===== config.mk =====
export PLATFORM = ihp-sg13g2
export DESIGN_NAME = clock_switch_seq
export DESIGN_NICKNAME = d
export VERILOG_FILES = /design/src/rtl/clk_ctrl_pkg.sv /design/src/rtl/clock_switch_timer.sv /design/src/rtl/clock_switch_seq.sv
export SDC_FILE = /design/constraint.sdc
export NUM_CORES = 1
export LEC_CHECK = 0
export BUFFER_PORTS_ARGS = -buffer_cell sg13g2_buf_2
export CORE_AREA = 20 20 83 86
export CTS_CLUSTER_SIZE = 8
export DETAILED_ROUTE_END_ITERATION = 6
export DIE_AREA = 0 0 103 106
export PLACE_DENSITY = 0.73
export SETUP_SLACK_MARGIN = 0.02
export SYNTH_ARGS = -nofsm -noshare
export SYNTH_HDL_FRONTEND = slang
export SYNTH_SLANG_ARGS = --single-unit

===== constraint.sdc =====
create_clock -name clk -period 0.8 [get_ports clk]
set_input_delay 0.04 -clock clk [delete_from_list [all_inputs] [get_ports clk]]
set_output_delay 0.04 -clock clk [all_outputs]
set_load 0.02 [all_outputs]

===== src/rtl/clk_ctrl_pkg.sv =====
// Shared clock-control definitions: switch-sequencer state encoding and timer width.
package clk_ctrl_pkg;

  localparam int unsigned CNT_W = 8;

  typedef enum logic [2:0] {
    IDLE     = 3'd0,
    GATE_OFF = 3'd1,
    SWITCH   = 3'd2,
    SETTLE   = 3'd3,
    GATE_ON  = 3'd4
  } state_t;

endpackage


===== src/rtl/clock_switch_timer.sv =====
// Down-counting wait timer: loads on state entry, stops at zero, flags the final cycle.
module clock_switch_timer
  import clk_ctrl_pkg::*;
(
  input  logic             clk,
  input  logic             rst,
  input  logic             load,
  input  logic [CNT_W-1:0] load_val,
  output logic             expired
);

  logic [CNT_W-1:0] cnt;

  always_ff @(posedge clk or posedge rst) begin
    if (rst) begin
      cnt <= '0;
    end else if (load) begin
      cnt <= load_val;
    end else if (cnt != '0) begin
      cnt <= cnt - CNT_W'(1);
    end
  end

  // A load of N keeps the owning state for exactly N cycles.
  assign expired = (cnt <= CNT_W'(1));

endmodule


===== src/rtl/clock_switch_seq.sv =====
// Glitch-free clock switch sequencer: gate off, move mux select, settle, gate on.
module clock_switch_seq
  import clk_ctrl_pkg::*;
#(
  parameter int unsigned NUM_CLOCKS    = 4,
  parameter int unsigned NUM_CLOCK_SEL = 2,
  parameter int unsigned DEFAULT_SEL   = 0,
  parameter int unsigned OFF_CYCLES    = 4,
  parameter int unsigned SETTLE_CYCLES = 4
) (
  input  logic                     clk,
  input  logic                     rst,
  input  logic                     req_valid,
  input  logic [NUM_CLOCK_SEL-1:0] req_sel,
  output logic                     req_ready,
  output logic                     done,
  output logic                     err,
  output logic [NUM_CLOCK_SEL-1:0] clk_sel,
  output logic [NUM_CLOCKS-1:0]    clk_en,
  output logic                     busy,
  output logic [NUM_CLOCK_SEL-1:0] cur_sel
);

  if (NUM_CLOCKS < 2 || NUM_CLOCKS > 8) begin : g_bad_num_clocks
    $error("NUM_CLOCKS must be in 2..8");
  end
  if (NUM_CLOCK_SEL != $clog2(NUM_CLOCKS)) begin : g_bad_sel_width
    $error("NUM_CLOCK_SEL must equal clog2(NUM_CLOCKS)");
  end
  if (DEFAULT_SEL >= NUM_CLOCKS) begin : g_bad_default
    $error("DEFAULT_SEL must be below NUM_CLOCKS");
  end
  if (OFF_CYCLES < 1 || OFF_CYCLES > 255) begin : g_bad_off
    $error("OFF_CYCLES must be in 1..255");
  end
  if (SETTLE_CYCLES < 1 || SETTLE_CYCLES > 255) begin : g_bad_settle
    $error("SETTLE_CYCLES must be in 1..255");
  end

  localparam logic [NUM_CLOCK_SEL-1:0] DEF_SEL = NUM_CLOCK_SEL'(DEFAULT_SEL);
  localparam logic [NUM_CLOCKS-1:0]    DEF_EN  = NUM_CLOCKS'(1) << DEFAULT_SEL;

  state_t                   state, state_nx;
  logic [NUM_CLOCK_SEL-1:0] target;
  logic                     accept, in_range, same_sel;
  logic                     load, expired;
  logic [CNT_W-1:0]         load_val;

  assign req_ready = (state == IDLE);
  assign busy      = (state != IDLE);
  assign accept    = req_valid && req_ready;
  assign in_range  = (32'(req_sel) < NUM_CLOCKS);
  assign same_sel  = (req_sel == cur_sel);

  clock_switch_timer u_timer (
    .clk      (clk),
    .rst      (rst),
    .load     (load),
    .load_val (load_val),
    .expired  (expired)
  );

  always_ff @(posedge clk or posedge rst) begin
    if (rst) state <= IDLE;
    else     state <= state_nx;
  end

  // Next state and timer loads; the timer is loaded on entry to each wait state.
  always_comb begin
    state_nx = state;
    load     = 1'b0;
    load_val = '0;
    case (state)
      IDLE: begin
        if (accept && in_range && !same_sel) begin
          state_nx = GATE_OFF;
          load     = 1'b1;
          load_val = CNT_W'(OFF_CYCLES);
        end
      end
      GATE_OFF: if (expired) state_nx = SWITCH;
      SWITCH: begin
        state_nx = SETTLE;
        load     = 1'b1;
        load_val = CNT_W'(SETTLE_CYCLES);
      end
      SETTLE:   if (expired) state_nx = GATE_ON;
      GATE_ON:  state_nx = IDLE;
      default:  state_nx = IDLE;
    endcase
  end

  // Registered mux select, gate enables and completion pulses.
  always_ff @(posedge clk or posedge rst) begin
    if (rst) begin
      target  <= DEF_SEL;
      clk_sel <= DEF_SEL;
      cur_sel <= DEF_SEL;
      clk_en  <= DEF_EN;
      done    <= 1'b0;
      err     <= 1'b0;
    end else begin
      done <= 1'b0;
      err  <= 1'b0;
      case (state)
        IDLE: begin
          if (accept) begin
            target <= req_sel;
            if (!in_range) begin
              done <= 1'b1;
              err  <= 1'b1;
            end else if (same_sel) begin
              done <= 1'b1;
            end else begin
              clk_en <= '0;
            end
          end
        end
        SWITCH:  clk_sel <= target;
        GATE_ON: begin
          clk_en  <= NUM_CLOCKS'(1) << target;
          cur_sel <= target;
          done    <= 1'b1;
        end
        default: ;
      endcase
    end
  end

endmodule


## Word level (Yosys, flattened, before mapping)

Index checks and enable logic that the tools add are counted.

| cells by class | value |
|---|---|
| $add $sub $neg | 1 |
| $mul | 0 |
| div/mod/pow operators | 0 |
| magnitude comparators | 1 |
| eq/ne operators | 10 |
| shift-type cells | 1 |
| mux-type cells | 16 |
| bitwise operators | 0 |
| reduce and logical (&&, ||, !) cells | 11 |

Operator list:

| kind | number |
|---|---|
| 8-bit two-way mux | 2 |
| 3-bit two-way mux | 4 |
| 3-bit one-hot mux with 4 select lines | 1 |
| 8-bit by 1-bit less-or-equal comparator with 1-bit output, second input constant | 1 |
| 4-bit two-way mux | 2 |
| 4-bit one-hot mux with 2 select lines | 1 |
| 8-bit nonzero test | 1 |
| 8-bit by 1-bit subtractor with 8-bit output, second input constant | 1 |
| 3-bit by 2-bit == test with 1-bit output, second input constant | 2 |
| 2-bit != test, second input constant | 3 |
| 3-bit one-hot mux with 2 select lines | 1 |
| 3-bit AND reduction | 2 |
| 2-bit by 1-bit != test with 1-bit output, second input constant | 2 |
| 1-bit one-hot mux with 2 select lines | 2 |
| 2-bit nonzero test | 2 |
| 1-bit by 2-bit left shift with 4-bit output, first input constant | 1 |
| 3-bit by 1-bit == test with 1-bit output, second input constant | 1 |
| 3-bit == test, second input constant | 1 |
| 3-bit logical NOT | 1 |
| 1-bit two-way mux | 3 |
| 3-bit nonzero test | 1 |
| 2-bit == test | 1 |
| 1-bit logical AND | 2 |
| 2-bit AND reduction | 1 |
| 1-bit logical NOT | 1 |

| storage, ports and cells | value |
|---|---|
| flip-flop bits (word level) | 22 |
| latch bits | 0 |
| RAM bits | 0 |
| bits in read-only memories | 0 |
| memories kept | 0 |

## Logic depth before layout (Yosys ltp)

Gate-level depths: netlist of run 1.

| depth | value |
|---|---|
| depth after elaboration | 6 |
| gate-level depth with buffers | 5 |
| gate-level depth less buffers | 4 |

## By module

Synthesis of run 1 repeated with hierarchy kept, for this count alone.

| unflattened totals | value |
|---|---|
| cells, all modules | 114 |
| area total of the unflattened synthesis | 1939.6 um^2 |

Modules (own cells, without submodules):

| module | times used | cells an instance | area each (um^2) | sequential area each (um^2) |
|---|---|---|---|---|
| clock_switch_seq | 1 | 64 | 1163.0 | 685.8 |
| clock_switch_timer | 1 | 50 | 776.5 | 391.9 |

## Worst setup path before layout of run 1

No wires, ideal clock.

| timing path | value |
|---|---|
| path kind | reg2reg |
| from | register u_timer.cnt[0] |
| to | register u_timer.cnt[5] |
| library setup time | 117 ps |
| arrival | 760 ps |
| setup slack | -77 ps |
| cell stages (with the launch flop) | 6 |
| path buffers | 1 |
| clock period less this slack | 877 ps |
| cell sequence | dfrbpq_1 > or4_1 > buf_4 > nor4_2 > nand2b_1 > and2_1 |

| between the ends | value |
|---|---|
| cells in the longest elaborated chain, start to end | 3 |
| elaborated cells on any way between the ends | 5 |

Ends and longest elaborated chain:

| item | RTL line | RTL |
|---|---|---|
| from (decl) | clock_switch_timer.sv:12 | `logic [CNT_W-1:0] cnt;` |
| from (signal assigned) | clock_switch_timer.sv:18 | `cnt <= load_val;` |
| from (signal assigned) | clock_switch_timer.sv:20 | `cnt <= cnt - CNT_W'(1);` |
| 8-bit by 1-bit subtractor with 8-bit output | clock_switch_timer.sv:20 |  |
| 8-bit two-way mux | clock_switch_timer.sv:19 | `end else if (cnt != '0) begin` |
| 8-bit two-way mux | clock_switch_timer.sv:17 | `end else if (load) begin` |

Several ways; a longest one is shown, not always the timed one. The select of a mux whose other input is x is not followed.
A chain may end at the register's enable or synchronous reset.

## Final worst setup path of run 1

| timing path | value |
|---|---|
| from | register cur_sel[0] |
| to | register u_timer.cnt[7] |

| between the ends | value |
|---|---|
| cells in the longest elaborated chain, start to end | 6 |
| elaborated cells on any way between the ends | 7 |

Ends and longest elaborated chain:

| item | RTL line | RTL |
|---|---|---|
| from (decl) | clock_switch_seq.sv:21 | `output logic [NUM_CLOCK_SEL-1:0] cur_sel` |
| from (signal assigned) | clock_switch_seq.sv:122 | `cur_sel <= target;` |
| 2-bit == test (*) | clock_switch_seq.sv:53 | `assign same_sel = (req_sel == cur_sel);` |
| 1-bit logical NOT (*) | clock_switch_seq.sv:75 | `if (accept && in_range && !same_sel) begin` |
| 1-bit logical AND (*) | clock_switch_seq.sv:75 |  |
| 1-bit two-way mux (*) | clock_switch_seq.sv:75 |  |
| 1-bit one-hot mux with 2 select lines (*) | clock_switch_seq.sv:73 | `case (state)` |
| 8-bit two-way mux / 2-bit nonzero test (equally long branches) | -- |  |

Every way passes the cells marked *; elsewhere a longest branch is shown, timed or not.

==> summary.txt, run 1 <==
# DRC - 0
Crit path max-delay family - compound AO/OA/AOI/OAI gates
setup slack after layout - -166 ps
CP max-delay cell - dfrbpq_2
internal power - 2.81 mW
Yosys warning total - 1
HPWL after detailed placement - 2.57 mm
CP max FO - 4
CTS Buf Count - 5
Hold Vio Cnt, Final - 0
top cells by area, synth - dfrbpq_1 57%, mux2_1 4.8%, o21ai_1 4.3%
GR Overflow Total - 0
synth-to-layout area growth - 28.3%
Most used DFF post-synth - dfrbpq_1
Pwr Density - 1650 nW/um2
crit end category - flop
min Tclk post-route - 966 ps
cell count after synthesis - 105
Antenna Nets Post-Route - 0
Comb pwr share - 0.353
Metal3 routed WL - 1.45 mm
WHS - 70.9 ps
Max IR drop VDD - 11.5 mV
Antenna diodes - 0
switch share - 0.295
Arr. time, crit path - 1030 ps
critical path startpoint - cur_sel[0]$_DFFE_PP0P_
RR Startpoint - cur_sel[0]$_DFFE_PP0P_
outcome - finished with violations
Syn Area/Cell - 18.0 um2
CTS tree - done
DR vias/cell - 5.83
register bit count reported by yosys - 22
Pre-antenna DRT Iters - 4
mapped cell area - 1890 um2
largest net degree at the start of global routing - 9
Critical Path End - u_timer.cnt[7]$_DFFE_PP0P_
die height - 106 um
CTS Sinks - 22
antenna violations before repair - 0
Crit path buffers/inverters - 1
syn nets - 110
Critical Path Source Type - flop
post-route Metal2 wirelength - 1.95 mm
WS Path Type - flop to flop
crit path cell chain - xnor2_1 -> buf_2 -> a21o_1 -> a21oi_2 -> nor3_2
WHS Path Cells - 3
core area - 3770 um2
final net count - 165
vias in the first global route - 930
tap cell count - 0
most common cell after layout, fill and taps aside - buf_1
pins over their fanout limit - 0
R2R Path End - u_timer.cnt[7]$_DFFE_PP0P_
maxcap violations - 0
highest clock rate - 1.04 GHz
first-pass GRT wire length - 5.59 mm
GRT Overall Usage - 0.0470
number of distinct library cells after synthesis - 26
worst slew pin tran - 251 ps
Fillers - 204
violated checks - negative setup slack
H-tree levels - 2
GP Congestion - 0.500
clock skew - 9.53 ps
clock power share - 0.089
Root Driver - buf_2
Die ar. - 10,900 um2
Synth top area share - 0.571
DR WL/cell - 22.3 um
PortBufs - 15
Tcrit/Tclk final - 1.21
RSZ-0062 raised after global routing - yes
Slew headroom - 0.900
area leader, netlist - dfrbpq_1
required time of the critical path - 860 ps
total number of vias - 932
Die Wd - 103 um
Cell Area, Placed - 2230 um2
reg2reg setup slack - -170 ps
Metal4 wire len - 175 um
Final setup viols - 16
Max clock buf depth - 2
row cnt - 16
hold buffers post-CTS - 0
1st-iter DRT viols - 47
final instance area - 2420 um2
DR top layer - Metal4
post-synthesis sequential area ratio - 0.571
delay of the slowest cell on the worst path - 200 ps
critical path depth in cells - 5
Net Sw Power - 1.18 mW
worst skew pair latency - 190 ps
clock slew at reported path FFs - 60 ps
Initial Util - 0.500
worst-case reg-to-reg path depth - 5
Worst Hold Class - input pin to flop
Max Slew Vio Count - 0
Ports - 17
Seq pwr share - 0.558
Total Wirelength - 3.57 mm
share of post-route cells with drive strength above 1 - 0.319
commonest cells after routing, fill and taps aside - 32 x buf_1, 24 x buf_2, 14 x inv_1
Leak - 94.1 nW
[worst min path at each step]
stage | to | start | slack [ps]
final | done$_DFF_PP0_ | req_valid | 70
after global routing | done$_DFF_PP0_ | req_valid | 80
after CTS | done$_DFF_PP0_ | req_valid | 50
after detailed placement | done$_DFF_PP0_ | req_valid | 260
after global placement | done$_DFF_PP0_ | req_valid | 250
after floorplan | done$_DFF_PP0_ | req_valid | 150
[tightest hold or removal path: stages]
cell,delay (ps)
buf_2,80
nand3_1,50
a21oi_1,60
[power by group through the flow]
stage               registers, mW  clock network [mW]  logic (mW)
finish                       2.23               0.355        1.41
global route                 2.25               0.402        1.55
CTS                          2.22               0.363        1.34
detailed placement           2.23                   0        1.26
global placement             2.22                   0        1.22
floorplan                    2.29                   0       0.734
[sequential cells by signal, indices dropped and copies added, names as in the netlist]
name	flops
state	3
cur_sel	2
clk_sel	2
done	1
u_timer.cnt	8
target	2
clk_en	4
[cell usage after synthesis (all sizes together), types with 2 or more instances]
library cell	number
a21o	2
a21oi	6
and2	4
buf	3
dfrbpq	22
inv	12
mux2	5
nand2	6
nand2b	3
nand3	3
nand4	2
nor2	7
nor3	9
nor4	3
o21ai	9
or4	2
xnor2	3
[per-stage QoR]
step | worst slack, ps | TNS (ps) | util | total power, mW | cells
finish | -166 | -1670 | 0.642 | 3.99 | 160
global route | -197 | -2470 | 0.642 | 4.21 | 160
CTS | -81.8 | -830 | 0.627 | 3.92 | 156
detailed placement | -80.7 | -844 | 0.592 | 3.49 | 146
global placement | -68.1 | -477 | 0.592 | 3.44 | 146
floorplan | -47.3 | -83.0 | - | 3.02 | 105
[final cells by class]
class | instances | area [um2] | area share
flip-flops and latches | 22 | 1090 | 0.451
multi-input cells | 67 | 797 | 0.329
repair buffers | 51 | 405 | 0.167
inverters | 12 | 65.3 | 0.0269
clock buffers | 5 | 45.4 | 0.0187
clock inverters | 2 | 10.9 | 0.00449
tie cells | 1 | 7.26 | 0.00299
[metal layers]
metal,GRT usage,vias to the layer above
Metal5,0,-
Metal4,0,0
Metal3,0.0698,24
Metal2,0.127,424
Metal1,-,484
[repair_timing]
item / CTS / global route
gates resized for setup: 10 / 7
setup buffers: 3 / 6
pin swaps: 10 / 16
cloned: 0 / 0
setup endpoints to repair: 16 / 20
[logic make-up after synthesis]
family                 share of synthesized area
AO/OA/AOI/OAI                             0.0989
multiplexers                              0.0480
other                                    0.00384
buffers and inverters                     0.0509
AND/OR/NAND/NOR                            0.205
XOR/XNOR                                  0.0231
flip-flops                                 0.571
Note: power is estimated with default switching activity, not from simulation.
==> run 2, diff against run 1 <==
--- a/config.mk
+++ b/config.mk
@@ -5,7 +5,7 @@
 export SDC_FILE = /design/constraint.sdc
 export NUM_CORES = 1
 export LEC_CHECK = 0
-export BUFFER_PORTS_ARGS = -buffer_cell sg13g2_buf_2
+export BUFFER_PORTS_ARGS = -buffer_cell sg13g2_buf_4
 export CORE_AREA = 20 20 83 86
 export CTS_CLUSTER_SIZE = 8
 export DETAILED_ROUTE_END_ITERATION = 6
==> run 2 against run 1 <==
  * The run still ends with negative setup slack unresolved
  * Clock skew about the same
  * Register-to-register slack gained 30 ps
  * Sequential power is essentially flat
==> summary.txt, run 2 (synthesized netlist as in run 1, its figures left out) <==
Max IR drop VDD - 10.2 mV
GP Congestion - 0.502
WHS Path Cells - 3
tap cell count - 0
Final setup viols - 15
Fillers - 183
Worst Hold End - done$_DFF_PP0_
1st-iter DRT viols - 57
clock slew at reported path FFs - 70 ps
clock skew - 9.20 ps
Antenna Nets Post-Route - 0
Leak - 95.0 nW
antenna violations before repair - 0
Metal2 usage - 0.135
# DRC - 0
delay of the slowest cell on the worst path - 200 ps
H-tree levels - 2
first-pass GRT wire length - 5.87 mm
share of post-route cells with drive strength above 1 - 0.319
die height - 106 um
final core utilization - 0.662
Metal4 usage - 0.00138
CP max FO - 4
largest reg by FF count - u_timer.cnt
CP max-delay cell - dfrbpq_2
Slew headroom - 0.928
Die ar. - 10,900 um2
pins over their fanout limit - 0
maxcap violations - 0
Ports - 17
max reg flops - 8
Initial Util - 0.500
worst-case reg-to-reg path depth - 5
DR WL/cell - 23.3 um
RR Startpoint - cur_sel[1]$_DFFE_PP0P_
GR Overflow Total - 0
violated checks - negative setup slack
outcome - finished with violations
GRT Overall Usage - 0.0493
min Tclk post-route - 932 ps
worst skew pair latency - 200 ps
highest clock rate - 1.07 GHz
Max Slew Vio Count - 0
setup slack after layout - -132 ps
core area - 3770 um2
Pwr Density - 1640 nW/um2
final net count - 164
CTS Sinks - 22
HPWL after detailed placement - 2.66 mm
required time of the critical path - 860 ps
total number of vias - 928
worst slew pin tran - 180 ps
Pre-antenna DRT Iters - 4
Critical Path Source Type - flop
Tcrit/Tclk final - 1.16
CTS tree - done
Reg area - 1090 um2
top flop regs - u_timer.cnt (8), clk_en (4), state (3)
R2R Path End - u_timer.cnt[7]$_DFFE_PP0P_
Root Driver - buf_2
HP Start - req_valid
routing usage on Metal3 - 0.0708
Die Wd - 103 um
CTS Buf Count - 5
busiest grt layer - Metal2
PortBufs - 15
Antenna diodes - 0
crit path cell chain - xnor2_1 -> buf_1 -> a21o_1 -> a21oi_2 -> nor3_1
reg2reg setup slack - -130 ps
total power - 4.11 mW
Hold Vio Cnt, Final - 0
most common cell after layout, fill and taps aside - buf_1
Arr. time, crit path - 990 ps
synth-to-layout area growth - 32.3%
Total Wirelength - 3.73 mm
Max clock buf depth - 2
RSZ-0062 raised after global routing - yes
vias in the first global route - 948
commonest cells after routing, fill and taps aside - 32 x buf_1, 15 x buf_4, 14 x inv_1
DR vias/cell - 5.80
crit end category - flop
largest net degree at the start of global routing - 8
Worst Hold Class - input pin to flop
footprint of the multi-input gates - 789 um2
row cnt - 16
WS Path Type - flop to flop
hold buffers post-CTS - 0
-- run 2: cell types whose count changed in the layout (fill, tap and decap cells not counted) --
cell     delta
buf_2      -15
buf_4      +15
nand2_1     -1
nand2_2     +1
nor4_1      +1
nor4_2      -1
-- run 2: worst max-delay path by stage --
stage                                    start                    endpoint  slack [ps]
finish                  cur_sel[1]$_DFFE_PP0P_  u_timer.cnt[7]$_DFFE_PP0P_        -130
global placement    u_timer.cnt[3]$_DFFE_PP0P_  u_timer.cnt[5]$_DFFE_PP0P_         -60
CTS                 u_timer.cnt[3]$_DFFE_PP0P_  u_timer.cnt[5]$_DFFE_PP0P_        -100
global route            cur_sel[0]$_DFFE_PP0P_  u_timer.cnt[7]$_DFFE_PP0P_        -200
detailed placement  u_timer.cnt[3]$_DFFE_PP0P_  u_timer.cnt[5]$_DFFE_PP0P_        -100
floorplan           u_timer.cnt[0]$_DFFE_PP0P_  u_timer.cnt[5]$_DFFE_PP0P_         -50
-- run 2: cell type report --
type,instances,share of cell area
inverter,12,0.0261
multi-input combinational,67,0.316
clock buffer,6,0.0211
tie,1,0.00290
clock inverter,2,0.00436
sequential,22,0.438
timing repair buffer,50,0.192
-- run 2: through the flow --
| stage | worst slack, ps | hold WS [ps] | area [um2] | setup TNS [ps] | cells |
|---|---|---|---|---|---|
| 2_1_floorplan | -47.3 | 150 | 1930 | -83.0 | 105 |
| 3_3_place_gp | -61.8 | 233 | 2310 | -410 | 145 |
| 3_5_place_dp | -96.9 | 237 | 2310 | -706 | 145 |
| 4_1_cts | -97.1 | 31.3 | 2430 | -995 | 156 |
| 5_1_grt | -201 | 22.4 | 2500 | -2270 | 160 |
| 6_report | -132 | 41.9 | 2500 | -1330 | 160 |
-- run 2: per-layer routing --
| metal | vias up | wire length, um |
|---|---|---|
| Metal4 | 0 | 172 |
| Metal1 | 483 | - |
| Metal5 | - | 0 |
| Metal2 | 415 | 2090 |
| Metal3 | 30 | 1470 |
-- run 2: critical path: cells and delay by family (launching register included) --
| kind | cells | cell delay, ps |
|---|---|---|
| buffers and inverters | 1 | 100 |
| AOI/OAI and AO/OA | 2 | 260 |
| and+or+nand+nor | 1 | 130 |
| xor gates and xnor gates | 1 | 100 |
| DFF | 1 | 200 |
-- run 2: power by group --
group	switching, mW	internal [mW]	total [mW]
clock	0.227	0.146	0.373
sequential	0.204	2.03	2.24
combinational	0.782	0.715	1.50
-- run 2: repair_timing --
item	4_1_cts	5_1_grt
setup buffers	3	4
gates resized for setup	7	7
endpoints found under the setup margin	18	22
pin swaps	15	10
==> run 3, diff against run 2 <==
--- a/config.mk
+++ b/config.mk
@@ -6,11 +6,11 @@
 export NUM_CORES = 1
 export LEC_CHECK = 0
 export BUFFER_PORTS_ARGS = -buffer_cell sg13g2_buf_4
-export CORE_AREA = 20 20 83 86
+export CORE_MARGIN = 20
+export CORE_UTILIZATION = 29
 export CTS_CLUSTER_SIZE = 8
 export DETAILED_ROUTE_END_ITERATION = 6
-export DIE_AREA = 0 0 103 106
-export PLACE_DENSITY = 0.73
+export PLACE_DENSITY = 0.47
 export SETUP_SLACK_MARGIN = 0.02
 export SYNTH_ARGS = -nofsm -noshare
 export SYNTH_HDL_FRONTEND = slang
==> run 3 against run 2 <==
  * The run still ends with negative setup slack unresolved
  * Clock-buffer cell count did not move
  * Sequential share of layout area fell by 1.7 points
  * Combinational power rose by 3%
  * Highest routed layer unchanged
  * Flip-flop and latch count did not move
  * Largest power group unchanged
  * Maximum frequency rose by 4.6%
  * Largest cell class unchanged
  * Final cell count rose by 2.5%
  * Final area rose by 3.9%
  * Hold slack improved by 9.9 ps
  * Sequential power barely moved
  * Routed wire length fell by 4.2%
==> summary.txt, run 3 (synthesized netlist as in run 1, its figures left out) <==
Leak - 229 nW
Die ar. - 14,600 um2
min Tclk post-route - 891 ps
Hold Vio Cnt, Final - 0
crit end category - flop
Pre-antenna DRT Iters - 4
share of post-route cells with drive strength above 1 - 0.323
# DRC - 0
DR vias/cell - 5.55
RSZ-0062 raised after global routing - yes
maxcap violations - 0
DR WL/cell - 21.8 um
CTS tree - done
delay of the slowest cell on the worst path - 280 ps
clock skew - 5.29 ps
Pwr Density - 1650 nW/um2
HPWL after detailed placement - 2.59 mm
Crit path buffers/inverters - 0
Crit path max-delay family - simple AND/OR/NAND/NOR gates
CP max-delay cell - or4_1
required time of the critical path - 880 ps
CTS Sinks - 22
Cells after DPL - 147
total number of vias - 910
die height - 121 um
H-tree levels - 2
row cnt - 20
Max clock buf depth - 2
antenna violations before repair - 0
synth-to-layout area growth - 37.5%
GP Congestion - 0.473
most common cell after layout, fill and taps aside - buf_1
final core utilization - 0.428
outcome - finished with violations
Slew headroom - 0.929
worst slew pin tran - 179 ps
CTS Buf Count - 5
GR Overflow Total - 0
largest net degree at the start of global routing - 9
Ports - 17
largest reg by FF count - u_timer.cnt
Metal4 wire len - 27 um
DR top layer - Metal4
vias in the first global route - 970
WS Path Type - flop to flop
Initial Util - 0.312
setup slack after layout - -90.7 ps
Antenna diodes - 0
max reg flops - 8
commonest cells after routing, fill and taps aside - 32 x buf_1, 20 x buf_4, 14 x inv_1, 14 x dfrbpq_1, 9 x o21ai_1
GRT Overall Usage - 0.0374
Total Wirelength - 3.57 mm
final net count - 168
pins over their fanout limit - 0
Max IR drop VDD - 10.9 mV
first-pass GRT wire length - 5.86 mm
CP max FO - 6
core area - 6060 um2
Metal3 routed WL - 1.57 mm
Antenna Nets Post-Route - 0
PortBufs - 15
worst skew pair latency - 190 ps
Final setup viols - 15
post-route Metal2 wirelength - 1.97 mm
Critical Path Source Type - flop
final non-filler cell total - 164
Tcrit/Tclk final - 1.11
Root Driver - buf_4
highest clock rate - 1.12 GHz
clock slew at reported path FFs - 50 ps
Max Slew Vio Count - 0
Worst Hold Class - input pin to flop
tap cell count - 0
crit path cell chain - or4_1 -> nor4_2 -> nand2b_1 -> and2_1
violated checks - negative setup slack
top flop regs - u_timer.cnt (8), clk_en (4), state (3)
Die Wd - 121 um
1st-iter DRT viols - 36
Arr. time, crit path - 970 ps
-- run 3: final cells by class --
type	instances	area, um2
clock inverters	2	10.9
flip-flops and latches	22	1090
clock buffers	6	79.8
repair buffers	54	559
multi-input cells	67	782
inverters	12	65.3
fillers	384	3460
tie cells	1	7.26
-- run 3: layer usage --
layer	vias to the layer above	global-route usage
Metal1	496	-
Metal5	-	0
Metal4	0	0
Metal2	405	0.0926
Metal3	9	0.0608
-- run 3: path summary, 6_finish.rpt --
path                       cells past startpoint                        from  slack [ps]                    endpoint
setup / recovery                               4  u_timer.cnt[3]$_DFFE_PP0P_         -90  u_timer.cnt[5]$_DFFE_PP0P_
hold / removal                                 3                   req_valid          50              done$_DFF_PP0_
setup reg to reg                               4  u_timer.cnt[3]$_DFFE_PP0P_         -90  u_timer.cnt[5]$_DFFE_PP0P_
hold reg to reg                                2      clk_sel[1]$_DFFE_PP0P_         290      clk_sel[1]$_DFFE_PP0P_
max in group asynchronous                      3                         rst         460       clk_en[1]$_DFFE_PP0P_
min in group asynchronous                      2                         rst         190  u_timer.cnt[5]$_DFFE_PP0P_
-- run 3: through the flow --
stage | power, mW | instance area, um2 | TNS (ps) | hold WS, ps | worst slack (ps)
finish | 4.28 | 2600 | -818 | 51.9 | -90.7
global route | 4.54 | 2600 | -2000 | 50.4 | -163
CTS | 4.24 | 2540 | -735 | 49.6 | -73.6
detailed placement | 3.60 | 2370 | -571 | 247 | -74.9
global placement | 3.60 | 2370 | -547 | 249 | -91.3
floorplan | 3.02 | 1930 | -83.0 | 150 | -47.3
-- run 3: worst register-to-register path, stage delays in order, from the launching register on --
cell and delay [ps]:
dfrbpq_2 200, or4_1 280, nor4_2 110, nand2b_1 100, and2_1 80
-- run 3: power breakdown --
part	switching, mW	total, mW	internal [mW]
registers	0.189	2.23	2.04
logic	0.761	1.55	0.793
clock network	0.247	0.500	0.252
total	1.20	4.28	3.08
-- run 3: what timing repair did --
item | CTS | global route
hold buffers | 0 | 0
gates resized for setup | 6 | 9
setup endpoints to repair | 18 | 22
cloned | 0 | 0
pin swaps | 10 | 1
setup buffers | 8 | 1
